Note: the PDK is modified. The flow below ran on IHP SG13G2 with a modified .lib file, in which the cells' delays, pin capacitances and power were randomly rescaled. The results are therefore not those of the original IHP SG13G2. The other PDK files (.lef, .gds, wire RC) are unchanged.

<file path="src/rtl/pipe_control_unit.sv">
// pipe_control_unit
// Decode-stage controller for data_path_TOP. Turns op_code/funct/eq_ne into the
// control word, launches the iterative multiplier, stalls decode on HI/LO
// hazards while the multiplier is in flight, and latches a sticky
// illegal-instruction flag.
module pipe_control_unit #(
  parameter int MULT_LAT = 32  // cycles from start_mult until HI/LO are valid (2..63)
) (
  input  logic       clk,
  input  logic       reset,
  input  logic [5:0] op_code,
  input  logic [5:0] control_unit_funct,
  input  logic       eq_ne,
  output logic       regwrite_d,
  output logic       regdst_d,
  output logic       alusrc_d,
  output logic [3:0] aluctrl_d,
  output logic       memwrite_d,
  output logic       memtoreg_d,
  output logic       se_ze,
  output logic [1:0] outselect_d,
  output logic       start_mult,
  output logic       mult_sign,
  output logic       output_branch,
  output logic [1:0] pcsrc,
  output logic       stall_d,
  output logic       mult_busy,
  output logic       illegal_instr
);

  // Opcodes
  localparam logic [5:0] OP_RTYPE = 6'b000000;
  localparam logic [5:0] OP_J     = 6'b000010;
  localparam logic [5:0] OP_BEQ   = 6'b000100;
  localparam logic [5:0] OP_BNE   = 6'b000101;
  localparam logic [5:0] OP_ADDI  = 6'b001000;
  localparam logic [5:0] OP_ADDIU = 6'b001001;
  localparam logic [5:0] OP_SLTI  = 6'b001010;
  localparam logic [5:0] OP_SLTIU = 6'b001011;
  localparam logic [5:0] OP_ANDI  = 6'b001100;
  localparam logic [5:0] OP_ORI   = 6'b001101;
  localparam logic [5:0] OP_XORI  = 6'b001110;
  localparam logic [5:0] OP_LUI   = 6'b001111;
  localparam logic [5:0] OP_LW    = 6'b100011;
  localparam logic [5:0] OP_SW    = 6'b101011;

  // R-type function codes
  localparam logic [5:0] FN_NOP   = 6'b000000;
  localparam logic [5:0] FN_MFHI  = 6'b010000;
  localparam logic [5:0] FN_MFLO  = 6'b010010;
  localparam logic [5:0] FN_MULT  = 6'b011000;
  localparam logic [5:0] FN_MULTU = 6'b011001;
  localparam logic [5:0] FN_ADD   = 6'b100000;
  localparam logic [5:0] FN_ADDU  = 6'b100001;
  localparam logic [5:0] FN_SUB   = 6'b100010;
  localparam logic [5:0] FN_SUBU  = 6'b100011;
  localparam logic [5:0] FN_AND   = 6'b100100;
  localparam logic [5:0] FN_OR    = 6'b100101;
  localparam logic [5:0] FN_XOR   = 6'b100110;
  localparam logic [5:0] FN_NOR   = 6'b100111;
  localparam logic [5:0] FN_SLT   = 6'b101010;
  localparam logic [5:0] FN_SLTU  = 6'b101011;

  // ALU operation codes
  localparam logic [3:0] ALU_AND  = 4'b0000;
  localparam logic [3:0] ALU_OR   = 4'b0001;
  localparam logic [3:0] ALU_XOR  = 4'b0010;
  localparam logic [3:0] ALU_NOR  = 4'b0011;
  localparam logic [3:0] ALU_ADD  = 4'b0100;
  localparam logic [3:0] ALU_SUB  = 4'b0101;
  localparam logic [3:0] ALU_SLT  = 4'b0110;
  localparam logic [3:0] ALU_SLTU = 4'b0111;
  localparam logic [3:0] ALU_LUI  = 4'b1000;

  // Counter reload: BUSY lasts exactly MULT_LAT cycles (cnt MULT_LAT-1 down to 0)
  localparam logic [5:0] CNT_LOAD = 6'(MULT_LAT - 1);

  typedef enum logic {IDLE, BUSY} state_t;

  state_t     state_reg, state_next;
  logic [5:0] cnt_reg, cnt_next;
  logic       illegal_reg;

  // Raw decode results, before stall/reset masking
  logic       dec_regwrite, dec_regdst, dec_alusrc;
  logic [3:0] dec_aluctrl;
  logic       dec_memwrite, dec_memtoreg, dec_se_ze;
  logic [1:0] dec_outselect;
  logic       dec_mult_sign, dec_branch;
  logic [1:0] dec_pcsrc;
  logic       dec_is_mult, dec_is_mfhilo, dec_illegal;
  logic       hazard;

  // Instruction decode: pure function of op_code/funct/eq_ne
  always_comb begin
    dec_regwrite  = 1'b0;
    dec_regdst    = 1'b0;
    dec_alusrc    = 1'b0;
    dec_aluctrl   = ALU_AND;
    dec_memwrite  = 1'b0;
    dec_memtoreg  = 1'b0;
    dec_se_ze     = 1'b0;
    dec_outselect = 2'b00;
    dec_mult_sign = 1'b0;
    dec_branch    = 1'b0;
    dec_pcsrc     = 2'b00;
    dec_is_mult   = 1'b0;
    dec_is_mfhilo = 1'b0;
    dec_illegal   = 1'b0;
    case (op_code)
      OP_RTYPE: begin
        case (control_unit_funct)
          FN_ADD, FN_ADDU: begin dec_regwrite = 1'b1; dec_regdst = 1'b1; dec_aluctrl = ALU_ADD;  end
          FN_SUB, FN_SUBU: begin dec_regwrite = 1'b1; dec_regdst = 1'b1; dec_aluctrl = ALU_SUB;  end
          FN_AND:          begin dec_regwrite = 1'b1; dec_regdst = 1'b1; dec_aluctrl = ALU_AND;  end
          FN_OR:           begin dec_regwrite = 1'b1; dec_regdst = 1'b1; dec_aluctrl = ALU_OR;   end
          FN_XOR:          begin dec_regwrite = 1'b1; dec_regdst = 1'b1; dec_aluctrl = ALU_XOR;  end
          FN_NOR:          begin dec_regwrite = 1'b1; dec_regdst = 1'b1; dec_aluctrl = ALU_NOR;  end
          FN_SLT:          begin dec_regwrite = 1'b1; dec_regdst = 1'b1; dec_aluctrl = ALU_SLT;  end
          FN_SLTU:         begin dec_regwrite = 1'b1; dec_regdst = 1'b1; dec_aluctrl = ALU_SLTU; end
          FN_MFHI: begin
            dec_regwrite  = 1'b1;
            dec_regdst    = 1'b1;
            dec_outselect = 2'b01;
            dec_is_mfhilo = 1'b1;
          end
          FN_MFLO: begin
            dec_regwrite  = 1'b1;
            dec_regdst    = 1'b1;
            dec_outselect = 2'b10;
            dec_is_mfhilo = 1'b1;
          end
          FN_MULT: begin
            dec_is_mult   = 1'b1;
            dec_mult_sign = 1'b1;
          end
          FN_MULTU: begin
            dec_is_mult   = 1'b1;
            dec_mult_sign = 1'b0;
          end
          FN_NOP: ;  // NOP / SLL 0: legal all-zero word
          default: dec_illegal = 1'b1;
        endcase
      end
      OP_ADDI, OP_ADDIU: begin dec_regwrite = 1'b1; dec_alusrc = 1'b1; dec_aluctrl = ALU_ADD;  dec_se_ze = 1'b1; end
      OP_SLTI:           begin dec_regwrite = 1'b1; dec_alusrc = 1'b1; dec_aluctrl = ALU_SLT;  dec_se_ze = 1'b1; end
      OP_SLTIU:          begin dec_regwrite = 1'b1; dec_alusrc = 1'b1; dec_aluctrl = ALU_SLTU; dec_se_ze = 1'b1; end
      OP_ANDI:           begin dec_regwrite = 1'b1; dec_alusrc = 1'b1; dec_aluctrl = ALU_AND;  end
      OP_ORI:            begin dec_regwrite = 1'b1; dec_alusrc = 1'b1; dec_aluctrl = ALU_OR;   end
      OP_XORI:           begin dec_regwrite = 1'b1; dec_alusrc = 1'b1; dec_aluctrl = ALU_XOR;  end
      OP_LUI:            begin dec_regwrite = 1'b1; dec_alusrc = 1'b1; dec_aluctrl = ALU_LUI;  end
      OP_LW: begin
        dec_regwrite = 1'b1;
        dec_alusrc   = 1'b1;
        dec_memtoreg = 1'b1;
        dec_se_ze    = 1'b1;
        dec_aluctrl  = ALU_ADD;
      end
      OP_SW: begin
        dec_memwrite = 1'b1;
        dec_alusrc   = 1'b1;
        dec_se_ze    = 1'b1;
        dec_aluctrl  = ALU_ADD;
      end
      OP_BEQ: begin
        dec_branch  = 1'b1;
        dec_aluctrl = ALU_SUB;
        dec_se_ze   = 1'b1;
        dec_pcsrc   = eq_ne ? 2'b01 : 2'b00;
      end
      OP_BNE: begin
        dec_branch  = 1'b1;
        dec_aluctrl = ALU_SUB;
        dec_se_ze   = 1'b1;
        dec_pcsrc   = eq_ne ? 2'b00 : 2'b01;
      end
      OP_J: dec_pcsrc = 2'b10;
      default: dec_illegal = 1'b1;
    endcase
  end

  // HI/LO hazard: anything touching the multiplier waits until it is idle
  assign hazard = (state_reg == BUSY) && (dec_is_mult || dec_is_mfhilo);

  // Output word: reset forces zero, a hazard forces a bubble, otherwise pass decode
  always_comb begin
    regwrite_d    = 1'b0;
    regdst_d      = 1'b0;
    alusrc_d      = 1'b0;
    aluctrl_d     = 4'b0000;
    memwrite_d    = 1'b0;
    memtoreg_d    = 1'b0;
    se_ze         = 1'b0;
    outselect_d   = 2'b00;
    start_mult    = 1'b0;
    mult_sign     = 1'b0;
    output_branch = 1'b0;
    pcsrc         = 2'b00;
    stall_d       = 1'b0;
    mult_busy     = 1'b0;
    illegal_instr = 1'b0;
    if (!reset) begin
      mult_busy     = (state_reg == BUSY);
      illegal_instr = illegal_reg;
      if (hazard) begin
        stall_d = 1'b1;
      end else begin
        regwrite_d    = dec_regwrite;
        regdst_d      = dec_regdst;
        alusrc_d      = dec_alusrc;
        aluctrl_d     = dec_aluctrl;
        memwrite_d    = dec_memwrite;
        memtoreg_d    = dec_memtoreg;
        se_ze         = dec_se_ze;
        outselect_d   = dec_outselect;
        start_mult    = dec_is_mult;  // hazard is clear, so FSM is IDLE here
        mult_sign     = dec_mult_sign;
        output_branch = dec_branch;
        pcsrc         = dec_pcsrc;
      end
    end
  end

  // Multiplier FSM next-state: launch from IDLE, count down MULT_LAT cycles in BUSY
  always_comb begin
    state_next = state_reg;
    cnt_next   = cnt_reg;
    case (state_reg)
      IDLE: begin
        if (dec_is_mult) begin
          state_next = BUSY;
          cnt_next   = CNT_LOAD;
        end
      end
      BUSY: begin
        if (cnt_reg == 6'd0) begin
          state_next = IDLE;
        end else begin
          cnt_next = cnt_reg - 6'd1;
        end
      end
      default: begin
        state_next = IDLE;
        cnt_next   = 6'd0;
      end
    endcase
  end

  // State, counter and sticky illegal flag registers
  always_ff @(posedge clk) begin
    if (reset) begin
      state_reg   <= IDLE;
      cnt_reg     <= 6'd0;
      illegal_reg <= 1'b0;
    end else begin
      state_reg <= state_next;
      cnt_reg   <= cnt_next;
      if (dec_illegal) begin
        illegal_reg <= 1'b1;
      end
    end
  end

endmodule

</file>
<file path="config.mk">
export PLATFORM = ihp-sg13g2
export DESIGN_NAME = pipe_control_unit
export DESIGN_NICKNAME = d
export VERILOG_FILES = /design/src/rtl/pipe_control_unit.sv
export SDC_FILE = /design/constraint.sdc
export NUM_CORES = 1
export LEC_CHECK = 0
export ABC_AREA = 1
export BUFFER_PORTS_ARGS = -buffer_cell sg13g2_buf_1
export CORE_AREA = 30 30 93 96
export CTS_CLUSTER_SIZE = 7
export DETAILED_ROUTE_END_ITERATION = 12
export DIE_AREA = 0 0 123 126
export HOLD_SLACK_MARGIN = 0.15
export LIB_FILES = /design/modified/sg13g2_stdcell_typ_1p20V_25C.lib
export PLACE_DENSITY = 0.71
export SLEW_MARGIN = 20
export SYNTH_ARGS = -nofsm -noshare
export SYNTH_HDL_FRONTEND = slang
export SYNTH_SLANG_ARGS = --single-unit
</file>
<file path="constraint.sdc">
create_clock -name clk -period 1.9 [get_ports clk]
set_clock_uncertainty 0.15 [all_clocks]
set_input_delay 0.38 -clock clk [delete_from_list [all_inputs] [get_ports clk]]
set_output_delay 0.38 -clock clk [all_outputs]
set_load 0.02 [all_outputs]
</file>
<file path="ihp-sg13g2_excerpts/config.mk">
# From ihp-sg13g2/config.mk (excerpt)
# A value set with ?= is a default, which the design's own settings replace.
export DONT_USE_CELLS += \
sg13g2_lgcp_1 \
sg13g2_sighold \
sg13g2_slgcp_1 \
sg13g2_dfrbp_2
export IO_PLACER_V ?= Metal2
export IO_PLACER_H ?= Metal3
export MIN_ROUTING_LAYER    ?= Metal2
export MAX_ROUTING_LAYER    ?= Metal5
</file>
<file path="ihp-sg13g2_excerpts/tech.lef">
# From ihp-sg13g2/lef/sg13g2_tech.lef (excerpt)
LAYER Metal1
  TYPE ROUTING ;
  DIRECTION HORIZONTAL ;
  PITCH 0.42 ;
  WIDTH 0.16 ;
END Metal1
LAYER Metal2
  TYPE ROUTING ;
  DIRECTION VERTICAL ;
  PITCH 0.48 ;
  WIDTH 0.20 ;
END Metal2
LAYER Metal3
  TYPE ROUTING ;
  DIRECTION HORIZONTAL ;
  PITCH 0.42 ;
  WIDTH 0.20 ;
END Metal3
LAYER Metal4
  TYPE ROUTING ;
  DIRECTION VERTICAL ;
  PITCH 0.48 ;
  WIDTH 0.20 ;
END Metal4
LAYER Metal5
  TYPE ROUTING ;
  DIRECTION HORIZONTAL ;
  PITCH 0.42 ;
  WIDTH 0.20 ;
END Metal5
# From ihp-sg13g2/lef/sg13g2_stdcell.lef (excerpt)
SITE CoreSite
  CLASS CORE ;
  SIZE 0.48 BY 3.78 ;
END CoreSite
</file>
<file path="ihp-sg13g2_excerpts/setRC.tcl">
# From ihp-sg13g2/setRC.tcl (excerpt)
# Resistance in kohm and capacitance in pF, per um of wire. Final timing uses extracted values instead.
set_layer_rc -layer Metal2 -resistance 2.53519E-03 -capacitance 1.69121E-04
set_layer_rc -layer Metal3 -resistance 1.54329E-03 -capacitance 1.82832E-04
set_layer_rc -layer Metal4 -resistance 6.31424E-04 -capacitance 1.66454E-04
set_layer_rc -layer Metal5 -resistance 6.84051E-04 -capacitance 8.57431E-05
set_wire_rc -signal -resistance 2.07259E-03 -capacitance 1.73072E-04
set_wire_rc -clock -resistance 2.48603E-03 -capacitance 1.44812E-04
</file>
<file path="ihp-sg13g2_excerpts/modified/cells.lib">
/* modified .lib (not the original values) */
/* An excerpt, not the whole library; the values are the modified ones that the flow read. Cells:
   for some kinds of gate, the type with the most total area after synthesis (run 1). It also covers
   part of the worst setup path after synthesis (run 1). Some of that path's arcs have their delay
   table, with only the index points near the path's slews and loads. Further tables are examples,
   with their first few index points only. Other cells, attributes and tables are omitted. */
/* /design/modified/sg13g2_stdcell_typ_1p20V_25C.lib (modified) */
library (sg13g2_stdcell_typ_1p20V_25C) {
  delay_model : table_lookup;
  capacitive_load_unit (1,pf);
  leakage_power_unit : "1pW";
  time_unit : "1ns";
  voltage_unit : "1V";
  nom_voltage : 1.2;
  power_lut_template (POWER_7x7ds1) {
    variable_1 : input_transition_time;
    variable_2 : total_output_net_capacitance;
  }
  lu_table_template (TIMING_DELAY_7x7ds1) {
    variable_1 : input_net_transition;
    variable_2 : total_output_net_capacitance;
  }
  power_lut_template (passive_POWER_7x1ds1) {
    variable_1 : input_transition_time;
  }
  cell (sg13g2_a21oi_1) {
    area : 9.072;
    cell_leakage_power : 128.214;
    pin (Y) {
      direction : "output";
      function : "!((A1*A2)+B1)";
      max_capacitance : 0.3;
      timing () {
        related_pin : "A1";
        timing_sense : negative_unate;
        timing_type : combinational;
        cell_rise (TIMING_DELAY_7x7ds1) {
          index_1 ("0.0186, 0.0966");
          index_2 ("0.001, 0.0234");
          values ( \
            "0.0403428, 0.153685", \
            "0.0624771, 0.181599" \
          );
        }
      }
    }
    pin (A1) {
      direction : "input";
      capacitance : 0.00277281;
      rise_capacitance : 0.00274705;
      fall_capacitance : 0.00279857;
    }
    pin (A2) {
      direction : "input";
      capacitance : 0.00280553;
      rise_capacitance : 0.00284815;
      fall_capacitance : 0.00276291;
    }
    pin (B1) {
      direction : "input";
      capacitance : 0.00264803;
      rise_capacitance : 0.0027129;
      fall_capacitance : 0.00258317;
    }
  }
  cell (sg13g2_and3_1) {
    area : 12.7008;
    cell_leakage_power : 236.126;
    pin (X) {
      direction : "output";
      function : "(A*B*C)";
      max_capacitance : 0.3;
      timing () {
        related_pin : "A";
        timing_sense : positive_unate;
        timing_type : combinational;
        cell_rise (TIMING_DELAY_7x7ds1) {
          index_1 ("0.0186, 0.0966");
          index_2 ("0.001, 0.0234");
          values ( \
            "0.0557382, 0.102615", \
            "0.075454, 0.122647" \
          );
        }
      }
    }
    pin (A) {
      direction : "input";
      capacitance : 0.0019525;
      rise_capacitance : 0.00194702;
      fall_capacitance : 0.00195798;
    }
    pin (B) {
      direction : "input";
      capacitance : 0.0019361;
      rise_capacitance : 0.00196853;
      fall_capacitance : 0.00190366;
    }
    pin (C) {
      direction : "input";
      capacitance : 0.00194231;
      rise_capacitance : 0.00198399;
      fall_capacitance : 0.00190063;
    }
  }
  cell (sg13g2_buf_1) {
    area : 7.2576;
    cell_leakage_power : 146.722;
    pin (X) {
      direction : "output";
      function : "A";
      max_capacitance : 0.3;
      timing () {
        related_pin : "A";
        timing_sense : positive_unate;
        timing_type : combinational;
        cell_rise (TIMING_DELAY_7x7ds1) {
          index_1 ("0.0186, 0.0966");
          index_2 ("0.001, 0.0234, 0.039");
          values ( \
            "0.0357846, 0.0830268, 0.114402", \
            "0.0597415, 0.107444, 0.13887" \
          );
        }
      }
    }
    pin (A) {
      direction : "input";
      capacitance : 0.00233129;
      rise_capacitance : 0.00236151;
      fall_capacitance : 0.00230107;
    }
  }
  cell (sg13g2_dfrbpq_1) {
    area : 48.9888;
    cell_leakage_power : 781.089;
    pin (Q) {
      direction : "output";
      function : "IQ";
      max_capacitance : 0.3;
      timing () {
        related_pin : "CLK";
        timing_sense : non_unate;
        timing_type : rising_edge;
        cell_rise (TIMING_DELAY_7x7ds1) {
          index_1 ("0.0186, 0.0966");
          index_2 ("0.001, 0.0234, 0.039");
          values ( \
            "0.103166, 0.146227, 0.174816", \
            "0.127963, 0.171403, 0.200068" \
          );
        }
      }
    }
    pin (CLK) {
      direction : "input";
      capacitance : 0.0026312;
      rise_capacitance : 0.00282088;
      fall_capacitance : 0.00240989;
      internal_power () {
        rise_power (passive_POWER_7x1ds1) {
          index_1 ("0.0186, 0.0966");
          values ( \
            "0.0141399, 0.0136454" \
          );
        }
      }
    }
    pin (D) {
      direction : "input";
      capacitance : 0.00134864;
      rise_capacitance : 0.00133905;
      fall_capacitance : 0.00135823;
    }
    pin (RESET_B) {
      direction : "input";
      capacitance : 0.00483233;
      rise_capacitance : 0.00484176;
      fall_capacitance : 0.00482446;
    }
    ff (IQ,IQN) {
      clear : "RESET_B'";
      clocked_on : "CLK";
      next_state : "D";
    }
  }
  cell (sg13g2_inv_1) {
    area : 5.4432;
    cell_leakage_power : 86.3144;
    pin (Y) {
      direction : "output";
      function : "!(A)";
      max_capacitance : 0.3;
    }
    pin (A) {
      direction : "input";
      capacitance : 0.00275275;
      rise_capacitance : 0.00280243;
      fall_capacitance : 0.00270308;
    }
  }
  cell (sg13g2_inv_2) {
    area : 7.2576;
    pin (Y) {
      direction : "output";
      function : "!(A)";
      max_capacitance : 0.6;
      timing () {
        related_pin : "A";
        timing_sense : negative_unate;
        timing_type : combinational;
        cell_rise (TIMING_DELAY_7x7ds1) {
          index_1 ("0.0186, 0.0966, 0.174");
          index_2 ("0.001, 0.0468");
          values ( \
            "0.0168089, 0.079244", \
            "0.0316437, 0.119113", \
            "0.0388469, 0.150499" \
          );
        }
      }
    }
    pin (A) {
      direction : "input";
      capacitance : 0.00544788;
      rise_capacitance : 0.00554534;
      fall_capacitance : 0.00535042;
    }
  }
  cell (sg13g2_nand2_1) {
    area : 7.2576;
    cell_leakage_power : 126.743;
    pin (Y) {
      direction : "output";
      function : "!(A*B)";
      max_capacitance : 0.3;
      internal_power () {
        related_pin : "B";
        rise_power (POWER_7x7ds1) {
          index_1 ("0.0186, 0.0966");
          index_2 ("0.001, 0.0234, 0.039");
          values ( \
            "0.00214833, 0.00231082, 0.00228364", \
            "0.00198032, 0.00216089, 0.00216662" \
          );
        }
      }
    }
    pin (A) {
      direction : "input";
      capacitance : 0.0024819;
      rise_capacitance : 0.00251777;
      fall_capacitance : 0.00244603;
    }
    pin (B) {
      direction : "input";
      capacitance : 0.00256118;
      rise_capacitance : 0.00266259;
      fall_capacitance : 0.00245977;
    }
  }
  cell (sg13g2_nand2_2) {
    area : 10.8864;
    pin (Y) {
      direction : "output";
      function : "!(A*B)";
      max_capacitance : 0.6;
      timing () {
        related_pin : "B";
        timing_sense : negative_unate;
        timing_type : combinational;
        cell_fall (TIMING_DELAY_7x7ds1) {
          index_1 ("0.0186, 0.0966");
          index_2 ("0.001, 0.0468, 0.078");
          values ( \
            "0.0207947, 0.0825747, 0.1238", \
            "0.0355604, 0.105495, 0.147164" \
          );
        }
      }
    }
    pin (A) {
      direction : "input";
      capacitance : 0.00480879;
      rise_capacitance : 0.00488843;
      fall_capacitance : 0.00472917;
    }
    pin (B) {
      direction : "input";
      capacitance : 0.00491329;
      rise_capacitance : 0.00511899;
      fall_capacitance : 0.0047076;
    }
  }
  cell (sg13g2_nor2_1) {
    area : 7.2576;
    cell_leakage_power : 83.7527;
    pin (Y) {
      direction : "output";
      function : "!(A+B)";
      max_capacitance : 0.3;
      internal_power () {
        related_pin : "B";
        rise_power (POWER_7x7ds1) {
          index_1 ("0.0186, 0.0966, 0.174");
          index_2 ("0.001, 0.0234");
          values ( \
            "0.00298437, 0.00354257", \
            "0.00287292, 0.00320416", \
            "0.00307879, 0.00317461" \
          );
        }
      }
    }
    pin (A) {
      direction : "input";
      capacitance : 0.0022501;
      rise_capacitance : 0.00222901;
      fall_capacitance : 0.00227119;
    }
    pin (B) {
      direction : "input";
      capacitance : 0.0021601;
      rise_capacitance : 0.00221465;
      fall_capacitance : 0.00210555;
    }
  }
  cell (sg13g2_nor3_2) {
    area : 16.3296;
    pin (Y) {
      direction : "output";
      function : "!(A+B+C)";
      max_capacitance : 0.6;
      timing () {
        related_pin : "A";
        timing_sense : negative_unate;
        timing_type : combinational;
        cell_rise (TIMING_DELAY_7x7ds1) {
          index_1 ("0.0186, 0.0966");
          index_2 ("0.001, 0.0468");
          values ( \
            "0.0397976, 0.156472", \
            "0.0540875, 0.172066" \
          );
        }
      }
    }
    pin (A) {
      direction : "input";
      capacitance : 0.00426217;
      rise_capacitance : 0.00421349;
      fall_capacitance : 0.00431085;
    }
    pin (B) {
      direction : "input";
      capacitance : 0.00425633;
      rise_capacitance : 0.00425511;
      fall_capacitance : 0.00425755;
    }
    pin (C) {
      direction : "input";
      capacitance : 0.00412317;
      rise_capacitance : 0.00424993;
      fall_capacitance : 0.0039964;
    }
  }
  cell (sg13g2_nor4_1) {
    area : 10.8864;
    pin (Y) {
      direction : "output";
      function : "!(A+B+C+D)";
      max_capacitance : 0.3;
      timing () {
        related_pin : "C";
        timing_sense : negative_unate;
        timing_type : combinational;
        cell_rise (TIMING_DELAY_7x7ds1) {
          index_1 ("0.0186, 0.0966");
          index_2 ("0.001, 0.0234, 0.039");
          values ( \
            "0.0556499, 0.207792, 0.31228", \
            "0.0692926, 0.222521, 0.32737" \
          );
        }
      }
    }
    pin (A) {
      direction : "input";
      capacitance : 0.00221019;
      rise_capacitance : 0.00218478;
      fall_capacitance : 0.00223561;
    }
    pin (B) {
      direction : "input";
      capacitance : 0.00222222;
      rise_capacitance : 0.00221546;
      fall_capacitance : 0.00222897;
    }
    pin (C) {
      direction : "input";
      capacitance : 0.00219952;
      rise_capacitance : 0.00220977;
      fall_capacitance : 0.00218928;
    }
    pin (D) {
      direction : "input";
      capacitance : 0.00209612;
      rise_capacitance : 0.0021641;
      fall_capacitance : 0.00202814;
    }
  }
  cell (sg13g2_o21ai_1) {
    area : 9.072;
    cell_leakage_power : 122.841;
    pin (Y) {
      direction : "output";
      function : "!((A1+A2)*B1)";
      max_capacitance : 0.3;
      timing () {
        related_pin : "A1";
        timing_sense : negative_unate;
        timing_type : combinational;
        cell_rise (TIMING_DELAY_7x7ds1) {
          index_1 ("0.0186, 0.0966");
          index_2 ("0.001, 0.0234, 0.039");
          values ( \
            "0.0588205, 0.196792, 0.291266", \
            "0.0839065, 0.225308, 0.320031" \
          );
        }
      }
    }
    pin (A1) {
      direction : "input";
      capacitance : 0.00360756;
      rise_capacitance : 0.00370667;
      fall_capacitance : 0.00350844;
    }
    pin (A2) {
      direction : "input";
      capacitance : 0.00357444;
      rise_capacitance : 0.00377447;
      fall_capacitance : 0.00337442;
    }
    pin (B1) {
      direction : "input";
      capacitance : 0.0034343;
      rise_capacitance : 0.00353059;
      fall_capacitance : 0.00333801;
    }
  }
  cell (sg13g2_tiehi) {
    area : 7.2576;
    cell_leakage_power : 72.002;
    pin (L_HI) {
      direction : "output";
      function : "1";
    }
  }
  cell (sg13g2_xnor2_1) {
    area : 14.5152;
    cell_leakage_power : 192.819;
    pin (Y) {
      direction : "output";
      function : "!(A^B)";
      max_capacitance : 0.3;
      timing () {
        related_pin : "A";
        timing_sense : non_unate;
        timing_type : combinational;
        cell_rise (TIMING_DELAY_7x7ds1) {
          index_1 ("0.0186, 0.0966, 0.174");
          index_2 ("0.001, 0.0234");
          values ( \
            "0.0359014, 0.123034", \
            "0.0540789, 0.144265", \
            "0.0653712, 0.162602" \
          );
        }
      }
    }
    pin (A) {
      direction : "input";
      capacitance : 0.0053407;
      rise_capacitance : 0.00537223;
      fall_capacitance : 0.00530917;
    }
    pin (B) {
      direction : "input";
      capacitance : 0.00483389;
      rise_capacitance : 0.00485413;
      fall_capacitance : 0.00481366;
    }
  }
}
</file>
(results with the modified .lib)
; Word level (Yosys, flattened, before mapping)
; Index checks and enable logic that the tools add are counted.
[op_classes]
addsub = 1
eq_ne = 29
n_mux = 57
bitwise = 1
reduce_logical = 18
[op_table]
columns = cell, n
row1 = "6-bit == test, second input constant", 12
row2 = "6-bit by 4-bit == test with 1-bit output, second input constant", 8
row3 = 1-bit two-way mux, 40
row4 = 4-bit case mux with 8 select lines, 1
row5 = "6-bit by 5-bit == test with 1-bit output, second input constant", 4
row6 = 3-bit case mux with 7 select lines, 1
row7 = 6-bit zero test, 3
row8 = 15-bit OR reduction, 1
row9 = 13-bit OR reduction, 1
row10 = "6-bit by 3-bit == test with 1-bit output, second input constant", 2
row11 = 6-bit two-way mux, 2
row12 = 6-bit case mux with 2 select lines, 1
row13 = 12-bit OR reduction, 1
row14 = 2-bit two-way mux, 5
row15 = 10-bit OR reduction, 1
row16 = 2-bit OR reduction, 5
row17 = 9-bit OR reduction, 1
row18 = 4-bit two-way mux, 2
row19 = 8-bit OR reduction, 1
row20 = "6-bit by 2-bit == test with 1-bit output, second input constant", 1
row21 = 1-bit case mux with 2 select lines, 3
row22 = 2-bit case mux with 3 select lines, 1
row23 = "6-bit by 1-bit subtractor with 6-bit output, second input constant", 1
row24 = "2-bit inequality test, second input constant", 2
row25 = other kinds (6), 6
[word_totals]
reg_bits = 8

; Depth between registers and ports, before layout
; Gate-level depths: netlist (run 1).
[depth]
depth_word = 8
depth_mapped = 9
mapped_depth_nobuf = 9

; Worst setup path after synthesis (run 1)
; Ideal clock, no wire load.
[synth_path]
path_kind = input to output
from = input port op_code[2]
to = output port outselect_d[0]
arrival_time_ps = 747
required_time_ps = 1370
setup_slack_ps = 623
cell_stages = 5
path_cell_list = nor3_2 nand2_2 inv_2 nand2_2 nor4_1
[synth_between]
elab_chain_cells = 6
[synth_rtl]
columns = element, line
row1 = start: declaration, 11  ; input logic [5:0] op_code,
row2 = 6-bit zero test (*), 110  ; case (op_code)
row3 = 1-bit two-way mux, 110
row4 = 1-bit logical OR, 183  ; assign hazard = (state_reg == BUSY) && (dec_is_mult || dec_is_mfhilo);
row5 = 1-bit logical AND, 183
row6 = 2-bit two-way mux (*), 205  ; if (hazard) begin
row7 = 2-bit two-way mux (*), 202  ; if (!reset) begin
row8 = end: declaration, 21  ; output logic [1:0] outselect_d,
; Mark *: on every way between the ends. The rest lies on a longest branch, timed or not.

; Worst setup path in the final report (run 1)
[layout_path]
from = register cnt_reg[3]
to = register cnt_reg[1]
[layout_between]
elab_chain_cells = 3
[layout_rtl]
columns = element, line
row1 = start: declaration, 81  ; logic [5:0] cnt_reg, cnt_next;
row2 = start signal: assignment, 257  ; cnt_reg <= cnt_next;
row3 = 6-bit zero test, 236  ; if (cnt_reg == 6'd0) begin
row4 = 2-bit inequality test (no line), n/a
row5 = 2-bit AND reduction (no line), n/a
; Every way passes these cells.
; A chain may end at the register's enable or synchronous reset.

; The excerpt's cells in the synthesized netlist (run 1)
[synth_cells_by_type]
columns = lib_cell, n, area_um2
row1 = dfrbpq_1, 8, 391.9
row2 = nor2_1, 32, 232.2
row3 = nand2_1, 21, 152.4
row4 = inv_1, 18, 98.0
row5 = nor3_2, 5, 81.6
row6 = nor4_1, 6, 65.3
row7 = inv_2, 5, 36.3
row8 = nand2_2, 3, 32.7
row9 = xnor2_1, 2, 29.0
row10 = and3_1, 1, 12.7
row11 = a21oi_1, 1, 9.1
row12 = o21ai_1, 1, 9.1
row13 = buf_1, 1, 7.3
row14 = tiehi, 1, 7.3
row15 = other types (7), 53, 513.5
row16 = total, 158, 1678.3

; Slew, load and delay along the worst setup path after synthesis (run 1)
; Ideal clock, no wire load.
[synth_launch]
path_kind = input to output
port_arrival_ns = 0.3800
[synth_path_arcs]
columns = lib_cell, arc, edge_in_out, input_slew_ns, load_pF, arc_delay_ns
row1 = nor3_2, A->Y, fall->rise, 0.0000, 0.0093, 0.0576
row2 = nand2_2, B->Y, rise->fall, 0.0531, 0.0140, 0.0458
row3 = inv_2, A->Y, fall->rise, 0.0356, 0.0074, 0.0295
row4 = nand2_2, A->Y, rise->fall, 0.0242, 0.0201, 0.0446
row5 = nor4_1, C->Y, fall->rise, 0.0459, 0.0200, 0.1898
[synth_capture]
arrival_time_ns = 0.7473
required_time_ns = 1.3700
setup_slack_ns = 0.6227

(results with the modified .lib)
==> flow_summary.toml, run 1 <==
[run_status]
status = "finished, final reports clean"

[critical_path]
worst_setup_path_end_kind = "register"
critical_path_class = "reg -> reg"
crit-reg2reg-launch = "cnt_reg[3]"
critical_path_peak_fanout = 4
setup.worst_path.start_class = "register"
worstSetupStartpoint = "cnt_reg[3]"
r2r_setup_slack_ps = 450
timing.critical_path.arrival_ps = 1330
crit_required_ps = 1780

[clocking]
number_of_clock_buffers_inserted_by_tritoncts = 3
worstSkewPairLatency_ps = 110
post_cts.repair.setup_buffers = 0
clock_root_buffer = "buf_2"
clock_tree_from_tritoncts = "done"
cts_htree_levels = 1
cts.clk_slew.worst_paths_ps = 30
cts.repair.resized = 0
postCtsHoldBufs = 11
sink_count_of_the_clock_tree = 8
cts_buffer_depth = 2

[sta]
finalSetupViolCount = 0
drv_fanout = 0
max_slew_margin_pct = 95.8
hold_ws_ps = 168
finalCriticalPeriod_ps = 1450
setup_total_negative_slack_ps = 0
timing.fmax_mhz = 688
worst_pin_slew_ps = 106
post-route-period-util_pct = 76.4
rsz_0062_raised_after_global_routing = "false"
hold_violations = 0
maxSlewViolCount = 0

[synth]
yosys-top-cells-count = "nor2_1 (32), nand2_1 (21), inv_1 (18), nor3_1 (17), nor2b_1 (10)"
ys_top_cells_by_area = "dfrbpq_1 (23%), nor2_1 (14%), nor3_1 (9.2%)"
synth_largest_type_area_fraction_pct = 23.4
synth_top_flop_cell = "dfrbpq_1"
yosys.area.top_type = "dfrbpq_1"
yosysMostFrequentCell = "nor2_1"
netlist-cell-type-count = 21
synth_area_per_cell_um2 = 10.6
netlist_area_um2 = 1680
synthesis.yosys.warnings = 1
syn-instance-count = 158
yosysSeqAreaShare_pct = 23.4
synth.ff_latch_count = 8

[placement]
numPortBuffers = 34
dp.final_hpwl_mm = 3.67
place_congestion = 0.548

[worst_hold_path]
holdCritStartpoint = "state_reg"
min_path_type = "reg -> reg"

[route]
drcViolationCount = 0
drt_wl_total_mm = 4.29
detail_route.iter0.violations = 55
final_antenna_net_count = 0
detail_route.vias_per_cell = 5.27
first_pass_iters = 4
detailroute.via_count = 1132
detail_routed_net_length_per_standard_cell_um = 19.9

[layout]
area_growth_pct = 30.9
drive_gt1_share_pct = 12.6
multi_input_comb_area_um2 = 1140
fillerInstances = 252
largest_register_ffs = 6
nNetsFinal = 232
postLayoutCoreUtil_pct = 54.8
sequential_cell_area_um2 = 392
num_antenna_cells = 0

[global_routing]
overflow = 0
grt_max_degree = 9
first_pass_grt_wire_length_mm = 6.88
number_of_antenna_violations_at_the_first_check_in_global_routing = 0
via_count_of_the_first_global_routing_pass = 1151
global_route.usage.total_pct = 3.81

[floorplan]
top_level_ports = 35
fp.dieH_um = 126
num_rows = 17
die_x_extent_um = 123
dieArea_um2 = 15500
core_um2 = 4010
floorplan.tapcells = 0
initial_core_util_pct = 41.9

[pwr]
max-vdd-ir-drop_uv = 1370
design_power_total_uw = 441
power_density_nw_per_um2 = 201
p_leak_nw = 151

[run]
cap_viol_max_count = 0
final timing paths:
check	to	cells past startpoint
setup / recovery	cnt_reg[1]	11
hold / removal	cnt_reg[4]	4
setup reg to reg	cnt_reg[1]	11
hold reg to reg	cnt_reg[4]	4
per-layer routing:
layer	GRT usage (%)	wire length, µm
Metal4	0	142
Metal5	0	0
Metal3	5.94	1840
Metal2	9.77	2310
kinds of logic (layout without fill, tap and decap cells):
| kind of cell | count (synthesis) | in the layout | synth area share, % |
|---|---|---|---|
| buffers and inverters | 24 | 74 | 8.43 |
| XOR/XNOR | 2 | 2 | 1.73 |
| AO/OA/AOI/OAI | 2 | 2 | 1.08 |
| AND/OR/NAND/NOR | 121 | 121 | 65.0 |
| flip-flops | 8 | 8 | 23.4 |
| other | 1 | 8 | 0.432 |
critical path: stages, from the launching register on:
cell	delay [ps]
dfrbpq_1	110
dlygate4sd3_1	270
inv_1	40
nand3_1	100
nor3_2	50
nor2b_1	40
nor2_2	50
nor2b_2	20
nor2_2	20
dlygate4sd3_1	260
nor2b_2	10
dlygate4sd3_1	260
final cells by class:
class,instances,share of cell area [%]
multi-input cells,125,51.8
flip-flops and latches,8,17.8
tie cells,8,2.64
repair buffers,48,20.4
inverters,23,6.11
clock buffers,3,1.24
cell usage in the layout, fill, tap and decap left out:
| master | n |
|---|---|
| tiehi | 8 |
| buf_2 | 3 |
| nor2b_1 | 10 |
| nand2b_1 | 6 |
| a21oi_1 | 1 |
| nand3b_1 | 1 |
| and3_1 | 1 |
| nor4_1 | 6 |
| nor2_2 | 6 |
| dfrbpq_1 | 8 |
| o21ai_1 | 1 |
| xnor2_1 | 2 |
| inv_2 | 5 |
| nand3_1 | 8 |
| nor2b_2 | 5 |
| nor3_1 | 17 |
| nand2_1 | 21 |
| nor2_1 | 32 |
| inv_1 | 18 |
| dlygate4sd3_1 | 11 |
| buf_1 | 37 |
| nor3_2 | 5 |
| nand2_2 | 3 |
per-stage QoR:
step,setup WS (ps),cells,instance area [µm²]
after CTS,461,215,2200
final,448,215,2200
after global placement,531,201,1990
after floorplan,623,165,1730
after global routing,398,215,2200
after detailed placement,499,201,1990
where the power goes:
group	switching [mW]	internal [mW]	total, mW
clock network	0.0354	0.0463	0.0818
registers	0.000318	0.293	0.293
logic	0.0340	0.0314	0.0654
total	0.0697	0.371	0.441
Power figures use the tool's default switching activity.
==> inputs of run 2 (changes only) <==
- PLACE_DENSITY: 0.71 -> 0.74
- clock period: 1.9 -> 1.3 ns (I/O delays scaled with it)
(results with the modified .lib)
==> run 2 against run 1 <==
  * First-iteration DRC count shrank 24%
  * Sequential power grew 46%
  * Worst hold slack got worse by 15 ps
  * Critical path depth shrank 1
  * Combinational power rose by 44%
  * Global-route usage down 0.14 points
  * Highest routed layer is now Metal5
==> flow_summary.toml, run 2 (synthesis gave the netlist of run 1 again) <==
[run_status]
status = "finished, final reports clean"

[route]
detail_route.vias_per_cell = 5.04
detailroute.via_count = 1093
first_pass_iters = 4
drt_wl_total_mm = 4.09
detail_routed_net_length_per_standard_cell_um = 18.8
detail_route.iter0.violations = 42
drcViolationCount = 0
final_antenna_net_count = 0

[sta]
rsz_0062_raised_after_global_routing = "false"
hold_violations = 0
post-route-period-util_pct = 98.0
finalCriticalPeriod_ps = 1270
hold_ws_ps = 153
max_slew_margin_pct = 95.9
drv_fanout = 0
worst_pin_slew_ps = 103
finalSetupViolCount = 0
timing.fmax_mhz = 785
setup_total_negative_slack_ps = 0
maxSlewViolCount = 0

[layout]
sequential_cell_area_um2 = 392
multi_input_comb_area_um2 = 1140
final_cell_mix = "buf_1 (37), nor2_1 (32), nand2_1 (21), inv_1 (18), nor3_1 (17)"
layout.cells.most_common = "buf_1"
largest_register_ffs = 6
area_growth_pct = 32.4
num_antenna_cells = 0
final_design_area_no_fill_um2 = 2220
drive_gt1_share_pct = 12.9
nNetsFinal = 234
postLayoutCoreUtil_pct = 55.4
fillerInstances = 264

[critical_path]
crit_family = "buffers and inverters"
r2r-end = "cnt_reg[1]"
crit_required_ps = 1180
critical_path_peak_fanout = 5
path_depth = 10
worst-path-buf-inv = 3
critical_path_class = "in -> reg"
setup.worst_path.end = "cnt_reg[1]"
slowest_stage = "dlygate4sd3_1"
worstSetupStartpoint = "op_code[3]"
timing.critical_path.arrival_ps = 1160
max_stage_delay_ps = 280
r2r_setup_slack_ps = 30
crit-reg2reg-launch = "cnt_reg[0]"
setup.worst_path.start_class = "input pin"
worst_setup_path_end_kind = "register"
crit_path_cell_trace = "buf_1 -> nor3_2 -> nand2_2 -> nor3_2 -> nor2_2 -> nor2b_2 -> nor2_2 -> dlygate4sd3_1 -> nor2b_2 -> dlygate4sd3_1"
worst_r2r_path_depth = 7

[global_routing]
first_pass_grt_wire_length_mm = 6.60
overflow = 0
number_of_antenna_violations_at_the_first_check_in_global_routing = 0
via_count_of_the_first_global_routing_pass = 1146
grt_max_degree = 9
global_route.usage.total_pct = 3.67

[floorplan]
top_level_ports = 35
initial_core_util_pct = 41.9
num_rows = 17
fp.dieH_um = 126
core_um2 = 4010
floorplan.tapcells = 0
die_x_extent_um = 123
dieArea_um2 = 15500

[clocking]
cts.clk_slew.worst_paths_ps = 30
clock_root_buffer = "buf_2"
worstSkewPairLatency_ps = 110
cts_buffer_depth = 2
cts_htree_levels = 1
sink_count_of_the_clock_tree = 8
number_of_clock_buffers_inserted_by_tritoncts = 3
clock_tree_from_tritoncts = "done"

[pwr]
power_density_nw_per_um2 = 288
pwr-share-clk_pct = 18.3
p_sw_share_pct = 15.3
max-vdd-ir-drop_uv = 2160
p_leak_nw = 146
net-switching-power_uw = 98.0
internal_uw = 542
combinationalPowerShare_pct = 14.7
sequentialPowerShare_pct = 67.0
design_power_total_uw = 641

[placement]
numPortBuffers = 34
dp.final_hpwl_mm = 3.40
place_congestion = 0.553
postPlaceCellArea_um2 = 1990

[worst_hold_path]
min_path_type = "reg -> reg"

[run]
cap_viol_max_count = 0
run 2: changes by cell type in the layout (fill, tap and decap cells not counted), sizes merged:
cell / before / now
dlygate4sd3: 11 / 12
buf: 40 / 41
run 2: routing by layer:
layer	up-vias	routed length, µm	global-route usage [%]
Metal5	-	2	0
Metal4	2	78	0
Metal3	24	1830	5.85
Metal2	450	2180	9.26
Metal1	617	-	-
run 2: power by group through the flow:
stage	Combinational, mW	Clock (mW)	Sequential (mW)
2_1_floorplan	0.0529	0	0.433
4_1_cts	0.0939	0.120	0.429
3_5_place_dp	0.0894	0	0.433
5_1_grt	0.105	0.131	0.428
6_report	0.0944	0.117	0.429
3_3_place_gp	0.0892	0	0.433
run 2: tightest hold or removal path, stage by stage, from the launching register on:
cell and delay [ps]:
dfrbpq_1 120, nor3_2 20, nor2b_1 70, nor3_1 30, nor2_2 30, nor2b_2 10
run 2: metrics by stage:
stage	std cells	setup slack [ps]
floorplan	165	263
global placement	201	171
detailed placement	201	154
CTS	216	26.6
global route	217	2.69
finish	217	26.0
run 2: worst min-delay path by stage:
stage          startpoint         end  cells past startpoint
2_1_floorplan  cnt_reg[1]  cnt_reg[1]                      2
3_3_place_gp   cnt_reg[5]  cnt_reg[5]                      2
3_5_place_dp   cnt_reg[1]  cnt_reg[1]                      2
4_1_cts         state_reg  cnt_reg[4]                      4
5_1_grt        cnt_reg[4]  cnt_reg[0]                      5
6_report       cnt_reg[4]  cnt_reg[0]                      5
run 2: final cells by class:
cell class,instances,share of cell area [%]
inverters,23,6.04
tie cells,8,2.61
clock buffers,3,1.22
repair buffers,50,21.3
flip-flops and latches,8,17.6
multi-input cells,125,51.2
run 2: what timing repair did:
action                                  4_1_cts  5_1_grt
setup buffers                                 0        1
hold buffers                                 12        0
endpoints found under the setup margin        0        1
resized for setup                             0        1
hold endpoints to repair                      8        0
==> inputs of run 3 (changes only) <==
- PLACE_DENSITY: 0.74 -> 0.82
(results with the modified .lib)
==> run 3 against run 2 <==
  * Largest power group unchanged
  * Sequential share of layout area rose by 0.072 points
  * Critical endpoint unchanged
  * Combinational power increased by 0.6%
  * First-iteration DRC count rose by 140%
  * Register-to-register slack better by 90 ps
  * Wire length increased by 7.2%
==> flow_summary.toml, run 3 (synthesis gave the netlist of run 1 again) <==
[critical_path]
worst_r2r_path_depth = 10
worst_setup_path_end_kind = "register"
timing.critical_path.arrival_ps = 1070
crit-reg2reg-launch = "cnt_reg[3]"
crit_required_ps = 1180
critical_path_peak_fanout = 4
r2r_setup_slack_ps = 110
r2r-end = "cnt_reg[1]"
setup.worst_path.start_class = "register"
critical_path_class = "reg -> reg"

[global_routing]
number_of_antenna_violations_at_the_first_check_in_global_routing = 0
global_route.usage.total_pct = 3.94
overflow = 0
via_count_of_the_first_global_routing_pass = 1097
grt_max_degree = 9
first_pass_grt_wire_length_mm = 6.95

[pwr]
internal_uw = 542
pwr-share-clk_pct = 18.0
p_leak_nw = 145
p_sw_share_pct = 15.2
max-vdd-ir-drop_uv = 1440
combinationalPowerShare_pct = 14.9
power_density_nw_per_um2 = 289
net-switching-power_uw = 97.1
sequentialPowerShare_pct = 67.2

[floorplan]
initial_core_util_pct = 41.9
dieArea_um2 = 15500
top_level_ports = 35
fp.dieH_um = 126
die_x_extent_um = 123
core_um2 = 4010
floorplan.tapcells = 0
num_rows = 17

[route]
final_antenna_net_count = 0
detail_routed_net_length_per_standard_cell_um = 20.3
drt_wl_total_mm = 4.38
detail_route.vias_per_cell = 5.17
detailroute.via_count = 1116
detail_route.iter0.violations = 101
drcViolationCount = 0
first_pass_iters = 4

[clocking]
post_cts.repair.setup_buffers = 0
clock_tree_from_tritoncts = "done"
cts.clk_slew.worst_paths_ps = 30
worstSkewPairLatency_ps = 100
cts.repair.resized = 0
number_of_clock_buffers_inserted_by_tritoncts = 3
sink_count_of_the_clock_tree = 8
clock_root_buffer = "buf_2"
cts_htree_levels = 1
cts_buffer_depth = 2

[placement]
place_congestion = 0.547
numPortBuffers = 34
detailedPlace.worstSlack_ps = 126
dp.final_hpwl_mm = 3.66

[worst_hold_path]
holdCritStartpoint = "cnt_reg[0]"
timing.hold.worst_endpoint = "cnt_reg[2]"
hold_depth = 6
min_path_type = "reg -> reg"

[sta]
setup_total_negative_slack_ps = 0
post-route-period-util_pct = 91.2
finalCriticalPeriod_ps = 1190
hold_violations = 0
maxSlewViolCount = 0
max_slew_margin_pct = 95.7
post-route-worst-setup-slack_ps = 115
timing.fmax_mhz = 844
rsz_0062_raised_after_global_routing = "false"
finalSetupViolCount = 0
drv_fanout = 0
worst_pin_slew_ps = 109

[run_status]
status = "finished, final reports clean"

[layout]
layout.cells.most_common = "buf_1"
drive_gt1_share_pct = 12.5
sequential_cell_area_um2 = 392
area_growth_pct = 31.9
multi_input_comb_area_um2 = 1140
fillerInstances = 271
largest_register_ffs = 6
final_cell_mix = "buf_1 (37), nor2_1 (32), nand2_1 (21), inv_1 (18), nor3_1 (17)"
nNetsFinal = 233
num_antenna_cells = 0

[run]
cap_viol_max_count = 0
run 3: changes by cell type in the layout (fill, tap and decap cells not counted):
cell / previous run / this run
buf_2: 4 / 3
run 3: worst max-delay path by stage:
stage	start	endpoint	slack (ps)	cells past startpoint
CTS	op_code[0]	outselect_d[0]	130	7
detailed placement	op_code[0]	outselect_d[0]	130	7
finish	cnt_reg[3]	cnt_reg[1]	110	10
global placement	op_code[2]	outselect_d[0]	170	7
floorplan	op_code[2]	outselect_d[0]	260	5
global route	cnt_reg[3]	cnt_reg[4]	50	7
run 3: layout make-up:
type	instances	area share [%]
sequential	8	17.7
multi-input combinational	125	51.4
timing repair buffer	49	21.0
tie	8	2.62
clock buffer	3	1.23
inverter	23	6.07
run 3: per-stage QoR:
stage                     instances  total power [mW]  cell area [µm²]  util (%)  hold WS [ps]
after floorplan                 165             0.486             1730         -          26.0
final                           216             0.639             2210      55.2           167
after detailed placement        201             0.524             1990      49.6          36.1
after global routing            216             0.665             2210      55.2           200
after CTS                       216             0.641             2210      55.2           170
after global placement          201             0.523             1990      49.6          35.5
run 3: critical path: stages, from the launching register on:
cell and delay, ps:
dfrbpq_1 110, dlygate4sd3_1 280, inv_1 40, nand3_1 100, nor3_2 50, nor2b_1 40, nor2_2 40, nor2b_2 20
nor2_2 20, dlygate4sd3_1 260, nor2b_2 20
run 3: routing by layer:
layer	GRT usage (%)	wire length [µm]	up-vias	share of wire (%)
Metal1	-	-	619	-
Metal2	10.3	2360	457	54
Metal3	5.92	1840	40	42
Metal4	0.0896	178	0	4.1
Metal5	0	0	-	0
run 3: power groups by stage:
stage               Clock [mW]  Combinational (mW)  Sequential (mW)
floorplan                    0              0.0529            0.433
global placement             0              0.0891            0.433
detailed placement           0              0.0900            0.434
CTS                      0.118              0.0946            0.429
global route             0.131               0.106            0.428
finish                   0.115              0.0950            0.429
run 3: what timing repair did:
item                       CTS  global route
hold buffers                12             0
hold endpoints to repair     8             0
setup endpoints to repair    0             0
